[src/rtl/uart_pkg.sv]
// Shared UART definitions: receiver state encoding and frame constants.
package uart_pkg;

  localparam int   DATA_BITS  = 8;
  localparam logic IDLE_LEVEL = 1'b1;

  typedef enum logic [2:0] {
    IDLE,
    START,
    DATA,
    PARITY,
    STOP,
    WAIT_IDLE
  } rx_state_t;

endpackage

[src/rtl/uart_sync.sv]
// Two-flop synchronizer for a single asynchronous input with a selectable
// reset level, so an idle-high line does not look active after reset.
module uart_sync #(
  parameter logic RESET_VAL = 1'b1
) (
  input  logic clk,
  input  logic rst,
  input  logic d,
  output logic q
);

  logic meta;

  // Two-stage capture of the asynchronous input into the clk domain.
  always_ff @(posedge clk) begin
    if (rst) begin
      meta <= RESET_VAL;
      q    <= RESET_VAL;
    end else begin
      meta <= d;
      q    <= meta;
    end
  end

endmodule

[src/rtl/uart_rx.sv]
// UART receiver: 1 start bit, 8 data bits LSB first, optional even parity,
// 1 stop bit. Each bit is sampled at mid-bit using a clock-per-bit counter.
//
// Handshake: valid is a one-cycle strobe with no back-pressure; data_out
// holds the byte from the last good frame until the next one. parity_err
// is only ever high together with valid; frame_err is a lone strobe.
module uart_rx
  import uart_pkg::*;
#(
  parameter int CLKS_PER_BIT = 16,
  parameter bit PARITY_EN    = 1'b1
) (
  input  logic                 clk,
  input  logic                 rst,
  input  logic                 rx,
  output logic [DATA_BITS-1:0] data_out,
  output logic                 valid,
  output logic                 parity_err,
  output logic                 frame_err,
  output logic                 busy
);

  localparam int HALF = CLKS_PER_BIT / 2;
  localparam int CW   = $clog2(CLKS_PER_BIT);

  // Counter values seen on the edge that takes a sample: the start bit is
  // sampled HALF cycles after the falling edge, later bits one full bit on.
  localparam logic [CW-1:0] HALF_LAST = CW'(HALF - 1);
  localparam logic [CW-1:0] BIT_LAST  = CW'(CLKS_PER_BIT - 1);
  localparam logic [3:0]    BITS_LAST = 4'(DATA_BITS - 1);

  rx_state_t            state, state_n;
  logic [CW-1:0]        cnt, cnt_n;
  logic [3:0]           bit_cnt, bit_n;
  logic [DATA_BITS-1:0] shift_reg, shift_n;
  logic                 par_bad, par_bad_n;
  logic [DATA_BITS-1:0] data_n;
  logic                 valid_n, perr_n, ferr_n;
  logic                 rx_s, rx_prev;
  logic                 at_sample;

  uart_sync #(.RESET_VAL(IDLE_LEVEL)) u_sync (
    .clk (clk),
    .rst (rst),
    .d   (rx),
    .q   (rx_s)
  );

  assign busy = (state != IDLE);

  // Next-state, datapath and strobe decisions for the frame FSM.
  always_comb begin
    state_n   = state;
    cnt_n     = cnt + 1'b1;
    bit_n     = bit_cnt;
    shift_n   = shift_reg;
    par_bad_n = par_bad;
    data_n    = data_out;
    valid_n   = 1'b0;
    perr_n    = 1'b0;
    ferr_n    = 1'b0;
    at_sample = (state == START) ? (cnt == HALF_LAST) : (cnt == BIT_LAST);
    if (at_sample) cnt_n = '0;

    case (state)
      IDLE: begin
        cnt_n = '0;
        // Only a real high-to-low transition starts a frame, so a line that
        // is low coming out of reset is ignored until it first goes high.
        if (!rx_s && rx_prev) begin
          state_n   = START;
          bit_n     = '0;
          par_bad_n = 1'b0;
        end
      end
      START: begin
        // A line that is high again at mid start bit was only a glitch.
        if (at_sample) state_n = rx_s ? IDLE : DATA;
      end
      DATA: begin
        if (at_sample) begin
          shift_n = {rx_s, shift_reg[DATA_BITS-1:1]};
          if (bit_cnt == BITS_LAST) begin
            state_n = PARITY_EN ? PARITY : STOP;
          end else begin
            bit_n = bit_cnt + 4'd1;
          end
        end
      end
      PARITY: begin
        if (at_sample) begin
          par_bad_n = rx_s ^ (^shift_reg);
          state_n   = STOP;
        end
      end
      STOP: begin
        // Returning to IDLE at mid stop bit lets a back-to-back start edge
        // be caught right where the stop bit ends.
        if (at_sample) begin
          if (rx_s) begin
            data_n  = shift_reg;
            valid_n = 1'b1;
            perr_n  = par_bad && PARITY_EN;
            state_n = IDLE;
          end else begin
            ferr_n  = 1'b1;
            state_n = WAIT_IDLE;
          end
        end
      end
      WAIT_IDLE: begin
        // Hold off through a break until the line returns to idle.
        cnt_n = '0;
        if (rx_s) state_n = IDLE;
      end
      default: begin
        state_n = IDLE;
      end
    endcase
  end

  // State, counters, shift register and registered output strobes.
  always_ff @(posedge clk) begin
    if (rst) begin
      state      <= IDLE;
      cnt        <= '0;
      bit_cnt    <= '0;
      shift_reg  <= '0;
      par_bad    <= 1'b0;
      rx_prev    <= 1'b0;
      data_out   <= '0;
      valid      <= 1'b0;
      parity_err <= 1'b0;
      frame_err  <= 1'b0;
    end else begin
      state      <= state_n;
      cnt        <= cnt_n;
      bit_cnt    <= bit_n;
      shift_reg  <= shift_n;
      par_bad    <= par_bad_n;
      rx_prev    <= rx_s;
      data_out   <= data_n;
      valid      <= valid_n;
      parity_err <= perr_n;
      frame_err  <= ferr_n;
    end
  end

endmodule
[config.mk]
export PLATFORM = asap7
export DESIGN_NAME = uart_rx
export DESIGN_NICKNAME = d
export VERILOG_FILES = /design/src/rtl/uart_pkg.sv /design/src/rtl/uart_sync.sv /design/src/rtl/uart_rx.sv
export SDC_FILE = /design/constraint.sdc
export NUM_CORES = 1
export LEC_CHECK = 0
export ABC_AREA = 1
export BUFFER_PORTS_ARGS = -buffer_cell BUFx2_ASAP7_75t_R
export CAP_MARGIN = 20
export CELL_PAD_IN_SITES_DETAIL_PLACEMENT = 0
export CELL_PAD_IN_SITES_GLOBAL_PLACEMENT = 1
export CORE_ASPECT_RATIO = 0.6
export CORE_MARGIN = 1
export CORE_UTILIZATION = 47
export CORNER = TC
export CTS_BUF_LIST = BUFx16f_ASAP7_75t_R
export CTS_CLUSTER_DIAMETER = 40
export DETAILED_ROUTE_END_ITERATION = 12
export GPL_ROUTABILITY_DRIVEN = 0
export PLACE_DENSITY_LB_ADDON = 0.1
export SETUP_SLACK_MARGIN = 20.0
export SLEW_MARGIN = 20
export SYNTH_ARGS = -nofsm -noshare
export SYNTH_HDL_FRONTEND = slang
export SYNTH_SLANG_ARGS = --single-unit
[constraint.sdc]
# times in ps, capacitances in fF
create_clock -name clk -period 290 [get_ports clk]
set_input_delay 29 -clock clk [delete_from_list [all_inputs] [get_ports clk]]
set_output_delay 29 -clock clk [all_outputs]
set_load 2 [all_outputs]
# Word-level counts from Yosys, hierarchy flattened
# Cells that the tools add are included.
# word_totals
regBits	34
in_bits	3
# op_classes
n_reduce_logical	15
n_bitwise	4
addsub	2
mux	20
n_eq_ne	16
# ops
operator	count
$mux W3	8
$pmux W3 S6	1
$ne A2 B2 Y1 const B	7
$mux W4	3
$add A4 B1 Y4 const B	2
$eq A4 B3 Y1 const B	2
$pmux W4 S2	1
$reduce_or A4 Y1	2
$reduce_xor A8 Y1	1
$reduce_and A7 Y1	1
$eq A3 B2 Y1 const B	2
$eq A3 B3 Y1 const B	2
$reduce_and A3 Y1	2
$mux W1	5
$eq A4 B4 Y1 const B	1
$reduce_and A4 Y1	1
$reduce_bool A2 Y1	2
$eq A3 B1 Y1 const B	1
$logic_not A3 Y1	1
$not A1 Y1	3
$reduce_bool A3 Y1	1
$reduce_or A3 Y1	1
$mux W2	1
$ne A2 B1 Y1 const B	1
other kinds (5)	5

# Logic depth before layout (Yosys ltp)
# Gate-level depths: netlist (run 1).
# logic_depth
ltp_word	4
ltp_mapped	9
mapped_depth_nobuf	8

# Cells and area by module
# Synthesis (run 1) repeated with hierarchy kept, for this count alone.
# unflattened
cells_unflattened	231
hier_area_um2	28.621
# by_module_without_submodules
mod	area_per_inst_um2	seq_area_each_um2	cells_per_inst	n_inst
uart_rx	27.600	9.331	224	1
uart_sync	1.021	0.583	7	1

# Least setup slack after synthesis (run 1)
# No wires, ideal clock.
# synth_timing
path_type	register to register
startpoint	register state[2]
endpoint	register data_out[0]
setup_time_ps	18.1
period_less_slack_ps	254.1
required_ps	271.9
path_stages_with_launch	8
t_arrival_ps	236.0
slack_ps	35.9
path_cell_list	DFFHQNx1 > INVx4 > NOR2x1 > NAND3x1 > AOI21x1 > NAND2x2 > AOI21x1 > OA21x2
# synth_between
elab_chain_len	3
elab_cells_between_ends	4
classes_between	eq/ne: 2; mux: 1; reduce/logical: 1
# synth_rtl
element	line_no	source
from (decl)	uart_rx.sv:32	rx_state_t state, state_n;
from (signal assigned)	uart_rx.sv:136	state <= state_n;
$eq A3 B1 Y1	uart_rx.sv:62	at_sample = (state == START) ? (cnt == HALF_LAST) : (cnt == BIT_LAST);
$mux W1	uart_rx.sv:62	
$reduce_and A3 Y1 (no line) *	-	
to (signal assigned)	uart_rx.sv:142	data_out <= data_n;
to (decl)	uart_rx.sv:16	output logic [DATA_BITS-1:0] data_out,
# Mark *: on every way between the ends. The rest lies on a longest branch, timed or not.
# A chain may end at the register's enable or synchronous reset.

# Final worst setup path (run 1)
# layout_timing
startpoint	register state[2]
endpoint	register state[0]
# layout_between
elab_chain_len	4
elab_cells_between_ends	16
classes_between	eq/ne: 12; mux: 2; reduce/logical: 2
# layout_rtl
element	line_no
$eq A3 B1 Y1	uart_rx.sv:62, uart_rx.sv:65
$mux W1	uart_rx.sv:62
$ne A2 B2 Y1 (no line)	-
$reduce_and A7 Y1 (no line)	-
# Parallel ways exist; a longest one is shown, timed or not.

==> results of run 1 <==
## worst max path at each step
stage,start,to,slack [ps],cells past startpoint
after detailed placement,state[2]$_SDFFE_PP0P_,data_out[6]$_SDFFE_PP0P_,15,7
after global routing,state[2]$_SDFFE_PP0P_,state[0]$_SDFFE_PP0P_,21,7
after floorplan,state[2]$_SDFFE_PP0P_,data_out[0]$_SDFFE_PP0P_,36,7
after global placement,state[2]$_SDFFE_PP0P_,state[1]$_SDFFE_PP0P_,17,8
final,state[2]$_SDFFE_PP0P_,state[0]$_SDFFE_PP0P_,29,7
after CTS,state[0]$_SDFFE_PP0P_,data_out[6]$_SDFFE_PP0P_,24,7
## per-stage QoR
stage / hold WS, ps / area, um2 / cells / util (%) / total power [mW]
2_1_floorplan: 39.1 / 26.6 / 207 / - / 0.190
3_3_place_gp: 46.2 / 28.6 / 261 / 52.2 / 0.194
3_5_place_dp: 46.1 / 28.6 / 261 / 52.2 / 0.194
4_1_cts: 13.1 / 30.3 / 268 / 55.4 / 0.371
5_1_grt: 12.1 / 30.4 / 268 / 55.4 / 0.377
6_report: 13.5 / 30.4 / 268 / 55.4 / 0.369
## per-layer routing
| metal | global-route usage (%) | vias to the layer above | share of wire, % |
|---|---|---|---|
| M7 | 0 | - | 0 |
| M5 | 1.68 | 0 | 2.1 |
| M4 | 2.15 | 12 | 8.3 |
| M1 | - | 692 | - |
| M3 | 10.6 | 65 | 42 |
| M6 | 0 | 0 | 0 |
| M2 | 15.7 | 866 | 48 |
## area by class of cell
type                            count  area, um2
Multi-Input combinational cell    126       14.1
Clock buffer                        5       1.60
Fill cell                         290       24.5
Timing Repair Buffer               18       1.37
Clock inverter                      2      0.117
Sequential cell                    34       9.94
Tap cell                           42       1.22
Inverter                           41       2.00
## placed cells by master, fill, tap and decap left out, types with 7 or more instances in the layout
cell      netlist  layout
AO21x1         12      12
AOI21x1        29      29
BUFx2           1      14
DFFHQNx1       34      32
INVx1          31      31
INVx2           8      10
NAND2x1        12      12
NAND3x1         7       7
NOR2x1         16      16
OA21x2          8       8
OAI21x1        11      11
XOR2x2          7       7
## worst max-delay path: stages (launching register included)
cell      delay [ps]
DFFHQNx2          79
NAND2x2           31
NOR2x1            33
INVx2             22
NAND3x1           19
AOI21x1           30
NAND3x1           16
AOI21x1           14
## power breakdown
group | switching [mW] | leakage (nW) | internal, mW
registers | 0.00395 | 7.56 | 0.145
logic | 0.0291 | 18.7 | 0.0141
clock network | 0.0571 | 2.66 | 0.120
total | 0.0901 | 28.9 | 0.279
## kinds of logic (layout without fill, tap and decap cells)
kind of cell	after synthesis	after routing	share of synthesized area, %
buffers and inverters	47	66	9.70
xor gates and xnor gates	8	8	4.82
and+or+nand+nor	56	56	22.3
AOI/OAI and AO/OA	62	62	25.9
DFF	34	34	37.3
## timing repair
| action | in CTS | in global routing |
|---|---|---|
| setup endpoints to repair | 4 | 10 |
| endpoints found under the hold margin | 0 | 0 |
| pin swaps | 0 | 0 |
| gates resized for setup | 1 | 1 |
==> results.py, run 1 <==
metrics = {
    "logic_synthesis": {
        "syn_area_um2": 26.6,
        "yosys.area.top_type": "DFFHQNx1",
        "synth_fp_nets": 210,
        "ys_warn_count": 1,
        "synth-seq-cells": 34,
        "synth_area_leaders": "DFFHQNx1 (37%), AOI21x1 (13%), NOR2x1 (5.3%), INVx1 (5.1%), OAI21x1 (4.8%)",
        "yosysTopAreaCellShare_pct": 37.3,
        "synthFlopType": "DFFHQNx1",
        "ys_types": 27,
        "synthMostInstantiatedCell": "DFFHQNx1",
        "synthCells": 207,
        "synth_commonest_cells": "DFFHQNx1 (34), INVx1 (31), AOI21x1 (29), NOR2x1 (16)",
        "async_flop_share_pct": 0,
        "synth_seq_area_share_pct": 37.3,
        "syn_area_per_cell_um2": 0.128,
    },
    "die": {
        "num_rows": 21,
        "initial_utilization_pct": 48.5,
        "coreArea_um2": 54.8,
        "dieArea_um2": 91.7,
        "io_pins": 15,
        "die_w_um": 11.7,
        "dieHeight_um": 7.83,
    },
    "sta": {
        "fin_setup_tns_ps": 0,
        "clock.fmax_mhz": 3830,
        "finalHoldViolations": 0,
        "worst_slew_pin_slew_ps": 79.5,
        "fin_ws_ps": 28.9,
        "slew_viol_final": 0,
        "max-slew-margin-rel_pct": 75.2,
        "skew_ps": 1.98,
        "min_period_ps": 261,
        "rsz0062_at_grt": "no",
        "setup_viol": 0,
        "min_period_over_period_pct": 90.0,
    },
    "routing": {
        "drt_wl_total_um": 421,
        "wl_m4_um": 35,
        "wl_per_cell_um": 1.57,
        "drc": 0,
        "routed-wl-m3_um": 175,
        "dr.pass1.iters": 3,
        "wl_m2_um": 200,
        "drt_iter0_markers": 31,
        "vias_per_cell": 6.10,
        "vias": 1635,
        "ant_nets": 0,
    },
    "clock_network": {
        "cts_max_level": 2,
        "cts_inserted_buffers": 5,
        "cts_tree": "done",
        "clk_pin_slew_ps": 10,
        "clockBufferDepth": 2,
        "clk_latency_ps": 39,
        "clock_sinks": 34,
        "postCtsHoldBufs": 0,
        "post-cts-setup-buffers": 0,
        "cts_root_buf": "BUFx16f",
    },
    "place": {
        "dp_slack_ps": 14.6,
        "numPortBuffers": 14,
        "dp_hpwl_um": 335,
    },
    "setup_path": {
        "start_kind": "flop",
        "reg2reg_from": "state[2]$_SDFFE_PP0P_",
        "reg2reg_depth": 7,
        "crit_path_max_fanout": 5,
        "r2r_slack_ps": 29,
        "reg2reg_to": "state[0]$_SDFFE_PP0P_",
        "crit_arrival_ps": 285,
        "required_ps": 314,
        "cp-end-kind": "flop",
        "crit_type": "reg2reg",
    },
    "run_status": {
        "status": "finished clean",
    },
    "hold_path": {
        "min_path_type": "in2reg",
        "whs_path_depth": 2,
        "min_to": "u_sync.meta$_SDFF_PP1_",
        "hold_start": "rx",
    },
    "layout": {
        "drive_gt1_share_pct": 28.3,
        "antenna_cells": 0,
        "synthToLayoutAreaGrowth_pct": 14.1,
        "nNetsFinal": 229,
    },
    "flow_run": {
        "maxCapViolCount": 0,
    },
    "global_route": {
        "grt_pass1_vias": 1535,
        "grt_overflow": 0,
        "grt_pass1_wl_um": 707,
        "grt_use_total_pct": 6.14,
        "grt_max_degree": 16,
    },
    "power_and_ir_drop": {
        "power_density_mw_per_mm2": 12200,
        "p_leak_nw": 28.9,
        "peakVddDrop_v": 0.00556,
    },
}
No activity file was read; power rests on OpenSTA's default activity.
==> run 2: changes to the inputs <==
==> constraint.sdc (replaced) <==
# times in ps, capacitances in fF
create_clock -name clk -period 250 [get_ports clk]
set_input_delay 25 -clock clk [delete_from_list [all_inputs] [get_ports clk]]
set_output_delay 25 -clock clk [all_outputs]
set_load 2 [all_outputs]
==> run 2 against run 1 <==
Net effect:
- utilization rose by 4.5 points
- flip-flop and latch count did not move
- count of clock-buffer cells in the layout did not move
- clock skew rose by 0.58 ps
- largest power group unchanged
- fmax rose by 6.9%
==> results.py, run 2 (same netlist as run 1, synthesis figures left out) <==
metrics = {
    "run_status": {
        "status": "finished clean",
    },
    "global_route": {
        "grt_max_degree": 20,
        "grt_pass1_vias": 1648,
        "grt_overflow": 0,
        "grt_pass1_wl_um": 745,
        "grt_use_total_pct": 6.52,
    },
    "hold_path": {
        "min_path_type": "in2reg",
        "hold_start": "rx",
    },
    "power_and_ir_drop": {
        "power_switching_share_pct": 24.5,
        "p_leak_nw": 34.3,
        "peakVddDrop_v": 0.00661,
        "comb_power_share_pct": 15.2,
        "p_clk_share_pct": 46.2,
        "fin_total_pwr_uw": 448,
        "power_switching_uw": 110,
        "p_int_uw": 338,
        "power_density_mw_per_mm2": 13600,
        "p_seq_share_pct": 38.6,
    },
    "routing": {
        "vias_per_cell": 5.89,
        "drt_wl_total_um": 446,
        "dr.pass1.iters": 4,
        "drt_iter0_markers": 33,
        "drc": 0,
        "vias": 1695,
        "ant_nets": 0,
        "wl_per_cell_um": 1.55,
    },
    "setup_path": {
        "critPathSlowestCell": "DFFHQNx2",
        "crit_arrival_ps": 270,
        "crit_start": "state[0]$_SDFFE_PP0P_",
        "reg2reg_from": "state[0]$_SDFFE_PP0P_",
        "required_ps": 276,
        "crit_path_max_fanout": 5,
        "crit_chain": "NAND2x2, NOR2x2, BUFx3, OR3x1, NOR2x1, AND3x1",
        "start_kind": "flop",
        "crit_type": "reg2reg",
        "max_stage_delay_ps": 78,
        "cp_top_family": "simple AND/OR/NAND/NOR gates",
        "cp-end-kind": "flop",
        "path_buf_inv": 1,
    },
    "clock_network": {
        "clk_latency_ps": 40,
        "cts_tree": "done",
        "cts_root_buf": "BUFx16f",
        "clk_pin_slew_ps": 10,
        "cts_inserted_buffers": 5,
        "clockBufferDepth": 2,
        "cts_max_level": 2,
        "postCtsHoldBufs": 0,
        "clock_sinks": 34,
    },
    "sta": {
        "worst_slew_pin_slew_ps": 63.5,
        "min_period_ps": 244,
        "setup_viol": 0,
        "min_period_over_period_pct": 97.8,
        "clock.fmax_mhz": 4090,
        "skew_ps": 2.56,
        "max-slew-margin-rel_pct": 80.2,
        "rsz0062_at_grt": "yes",
        "finalHoldViolations": 0,
        "fin_setup_tns_ps": 0,
        "slew_viol_final": 0,
    },
    "place": {
        "numPortBuffers": 14,
        "dp_hpwl_um": 355,
    },
    "layout": {
        "final_common_cell": "DFFHQNx1",
        "most-common-layout-cells": "DFFHQNx1 (32), INVx1 (31), AOI21x1 (29), BUFx3 (19)",
        "drive_gt1_share_pct": 36.2,
        "synthToLayoutAreaGrowth_pct": 23.5,
        "antenna_cells": 0,
        "nNetsFinal": 249,
    },
    "die": {
        "num_rows": 21,
        "dieArea_um2": 91.7,
        "initial_utilization_pct": 48.5,
        "coreArea_um2": 54.8,
        "io_pins": 15,
        "dieHeight_um": 7.83,
        "die_w_um": 11.7,
    },
    "flow_run": {
        "maxCapViolCount": 0,
    },
}
run 2: cell types whose count changed in the layout (fill, tap and decap cells not counted), sizes merged:
cell	before	now
BUF	23	43
run 2: through the flow:
stage                     cells  cell area, um2  hold slack (ps)  setup WS [ps]  utilization [%]
after CTS                   283            32.3             8.11           6.01             59.0
after floorplan             207            26.8             35.1           11.7                -
after global placement      273            30.0             46.1           1.42             54.8
after detailed placement    273            30.0             45.9          -1.02             54.8
final                       288            32.8             8.33           5.62             59.9
after global routing        288            32.8             8.28          -2.98             59.9
run 2: repair_timing:
item	4_1_cts	5_1_grt
setup buffers	3	4
cloned	0	1
pin swaps	12	11
gates resized for setup	4	4
setup endpoints to repair	27	27
run 2: per-layer routing:
| metal | track usage (%) | wire, um |
|---|---|---|
| M2 | 16.6 | 215 |
| M3 | 11.2 | 192 |
| M4 | 2.50 | 31 |
| M5 | 1.73 | 6 |
| M6 | 0 | 0 |
| M7 | 0 | 0 |
run 2: layout make-up:
type	instances	area, um2
Clock buffer	5	1.60
Tap cell	42	1.22
Clock inverter	2	0.117
Inverter	41	2.04
Fill cell	295	22.0
Sequential cell	34	9.94
Multi-Input combinational cell	126	14.4
Timing Repair Buffer	38	3.48
run 2: power by group through the flow:
stage	combinational, mW	clock [mW]	sequential, mW
after floorplan	0.0470	0	0.176
after global placement	0.0553	0	0.176
after detailed placement	0.0557	0	0.176
after CTS	0.0597	0.209	0.173
after global routing	0.0712	0.213	0.173
final	0.0683	0.207	0.173
run 2: final timing paths:
kind | to | slack, ps | cells past startpoint
max | cnt[1]$_SDFF_PP0_ | 6 | 6
min | u_sync.meta$_SDFF_PP1_ | 8 | 2
max reg2reg | cnt[1]$_SDFF_PP0_ | 6 | 6
min reg2reg | u_sync.q$_SDFF_PP1_ | 46 | 1
==> run 3: changes to the inputs <==
--- a/config.mk
+++ b/config.mk
@@ -12,7 +12,7 @@
 export CELL_PAD_IN_SITES_GLOBAL_PLACEMENT = 1
 export CORE_ASPECT_RATIO = 0.6
 export CORE_MARGIN = 1
-export CORE_UTILIZATION = 47
+export CORE_UTILIZATION = 48
 export CORNER = TC
 export CTS_BUF_LIST = BUFx16f_ASAP7_75t_R
 export CTS_CLUSTER_DIAMETER = 40
@@ -23,4 +23,6 @@
 export SLEW_MARGIN = 20
 export SYNTH_ARGS = -nofsm -noshare
 export SYNTH_HDL_FRONTEND = slang
+export SYNTH_HIERARCHICAL = 1
+export SYNTH_MINIMUM_KEEP_SIZE = 0
 export SYNTH_SLANG_ARGS = --single-unit
==> constraint.sdc (replaced) <==
# times in ps, capacitances in fF
create_clock -name clk -period 270 [get_ports clk]
set_input_delay 27 -clock clk [delete_from_list [all_inputs] [get_ports clk]]
set_output_delay 27 -clock clk [all_outputs]
set_load 2 [all_outputs]
==> run 3 against run 2 <==
Net effect:
- power shrank 8.3%
- area after synthesis up 7.6%
- flip-flop and latch count unchanged
- register-to-register slack better by 15 ps
- critical path depth up 3
- hold slack worse by 2.0 ps
- via count up 5.8%
- count of clock-buffer cells in the layout unchanged
- critical path type unchanged
- largest power group unchanged
- fmax is 2.2% lower
==> results.py, run 3 <==
metrics = {
    "run_status": {
        "status": "finished clean",
    },
    "flow_run": {
        "maxCapViolCount": 0,
    },
    "routing": {
        "dr.pass1.iters": 3,
        "wl_per_cell_um": 1.51,
        "ant_nets": 0,
        "drc": 0,
        "drt_iter0_markers": 23,
        "drt_wl_total_um": 458,
        "vias": 1794,
        "vias_per_cell": 5.92,
    },
    "setup_path": {
        "start_kind": "flop",
        "r2r_slack_ps": 20,
        "reg2reg_from": "state[1]$_SDFFE_PP0P_",
        "reg2reg_to": "shift_reg[7]$_SDFFE_PP0P_",
        "required_ps": 302,
        "crit_type": "reg2reg",
        "crit_arrival_ps": 282,
        "reg2reg_depth": 9,
        "crit_path_max_fanout": 16,
        "cp-end-kind": "flop",
    },
    "global_route": {
        "grt_max_degree": 17,
        "grt_overflow": 0,
        "grt_pass1_vias": 1728,
        "grt_use_total_pct": 6.28,
        "grt_pass1_wl_um": 765,
    },
    "clock_network": {
        "cts_max_level": 2,
        "clockBufferDepth": 2,
        "postCtsHoldBufs": 0,
        "cts_inserted_buffers": 5,
        "cts_root_buf": "BUFx16f",
        "clk_latency_ps": 40,
        "clock_sinks": 34,
        "clk_pin_slew_ps": 10,
        "cts_tree": "done",
    },
    "sta": {
        "max-slew-margin-rel_pct": 55.9,
        "min_period_over_period_pct": 92.5,
        "worst_slew_pin_slew_ps": 141,
        "fin_setup_tns_ps": 0,
        "min_period_ps": 250,
        "clock.fmax_mhz": 4000,
        "slew_viol_final": 0,
        "skew_ps": 2.61,
        "setup_viol": 0,
        "finalHoldViolations": 0,
        "rsz0062_at_grt": "yes",
    },
    "die": {
        "initial_utilization_pct": 50.8,
        "io_pins": 15,
        "die_w_um": 12.0,
        "dieArea_um2": 95.5,
        "num_rows": 21,
        "dieHeight_um": 7.98,
        "coreArea_um2": 56.3,
    },
    "logic_synthesis": {
        "syn_area_per_cell_um2": 0.124,
        "synthMostInstantiatedCell": "INVx1",
        "synth_area_leaders": "DFFHQNx1 (35%), AOI21x1 (12%), OAI21x1 (8.6%), INVx1 (6.7%), NAND2x1 (6.1%)",
        "yosysTopAreaCellShare_pct": 34.6,
        "async_flop_share_pct": 0,
        "synth_fp_nets": 234,
        "syn_area_um2": 28.6,
        "synth_commonest_cells": "INVx1 (44), DFFHQNx1 (34), AOI21x1 (29), OAI21x1 (21), NAND2x1 (20)",
        "synthFlopType": "DFFHQNx1",
        "yosys.area.top_type": "DFFHQNx1",
        "synth-seq-cells": 34,
        "synthCells": 231,
        "synth_seq_area_share_pct": 34.6,
        "ys_types": 26,
        "ys_warn_count": 33,
    },
    "hold_path": {
        "min_path_type": "in2reg",
        "hold_start": "rx",
        "whs_path_depth": 3,
        "min_to": "u_sync/meta$_SDFF_PP1_",
    },
    "power_and_ir_drop": {
        "p_leak_nw": 34.1,
        "peakVddDrop_v": 0.00569,
        "power_density_mw_per_mm2": 12200,
    },
    "place": {
        "numPortBuffers": 14,
        "dp_hpwl_um": 363,
    },
    "layout": {
        "final_common_cell": "INVx1",
        "antenna_cells": 0,
        "utilization_pct": 59.8,
        "most-common-layout-cells": "INVx1 (42), DFFHQNx1 (32), AOI21x1 (29), OAI21x1 (21), NAND2x1 (20)",
        "synthToLayoutAreaGrowth_pct": 17.7,
        "drive_gt1_share_pct": 28.4,
        "nNetsFinal": 263,
    },
}
==> run 3: cell types whose count changed after synthesis, sizes merged, moves of 2 or more <==
cell,delta
AND2,+2
AND3,+4
AO21,-7
BUF,+3
INV,+6
NAND2,+8
NOR2,-2
OA21,-7
OAI21,+10
OR3,+6
XNOR2,+2
==> run 3: layout make-up <==
cell class | count | area [um2]
tap | 42 | 1.22
multi-input combinational | 141 | 15.9
fill | 297 | 22.7
sequential | 34 | 9.94
clock inverter | 3 | 0.175
timing repair buffer | 31 | 2.68
inverter | 47 | 2.16
clock buffer | 5 | 1.60
==> run 3: layer usage <==
layer,part of all wire [%],wire length [um],track usage [%]
M5,0.66,3,1.21
M2,49,223,16.7
M3,41,189,10.4
M4,9.2,42,2.80
M7,0,0,0
M6,0,0,0
==> run 3: worst max-delay path by stage <==
stage | from | endpoint | slack [ps] | cells past startpoint
6_report | state[1]$_SDFFE_PP0P_ | shift_reg[7]$_SDFFE_PP0P_ | 20 | 9
5_1_grt | state[1]$_SDFFE_PP0P_ | shift_reg[7]$_SDFFE_PP0P_ | 12 | 9
2_1_floorplan | state[1]$_SDFFE_PP0P_ | shift_reg[7]$_SDFFE_PP0P_ | 0.6 | 8
4_1_cts | state[1]$_SDFFE_PP0P_ | shift_reg[7]$_SDFFE_PP0P_ | 21 | 9
3_5_place_dp | state[0]$_SDFFE_PP0P_ | shift_reg[7]$_SDFFE_PP0P_ | -9 | 7
3_3_place_gp | state[2]$_SDFFE_PP0P_ | shift_reg[7]$_SDFFE_PP0P_ | -6 | 6
==> run 3: power by group <==
group          switching [mW]  internal [mW]
Clock                  0.0644          0.130
Combinational          0.0357         0.0220
Sequential            0.00346          0.155
Total                   0.104          0.307
==> run 3: worst max-delay path, cell delays in order, from the launching register on <==
cell      delay, ps
DFFHQNx2         65
INVx4            15
NOR2x2           16
NAND2x2          16
NOR2x1           12
OAI21x1          35
NOR2x2           21
BUFx12f          25
OAI21x1          17
AOI21x1          13
==> run 3: metrics by stage <==
step	total power [mW]	instance area, um2	setup slack (ps)	instances	hold WS [ps]
finish	0.411	33.7	20.2	303	6.33
global route	0.420	33.7	12.2	303	7.06
CTS	0.412	33.5	21.2	302	6.42
detailed placement	0.215	30.8	-8.92	288	49.8
global placement	0.215	30.8	-5.76	288	49.8
floorplan	0.208	28.7	0.566	231	31.3
==> run 3: cells by family after synthesis <==
logic type,Yosys count,share of synthesized area [%]
and+or+nand+nor,72,25.1
AOI/OAI and AO/OA,58,23.4
buffers and inverters,56,10.7
DFF,34,34.6
xor gates and xnor gates,11,6.16
==> run 3: what timing repair did <==
item,4_1_cts,5_1_grt
setup buffers,6,1
gates resized for setup,7,3
setup endpoints to repair,27,26
pin swaps,3,1
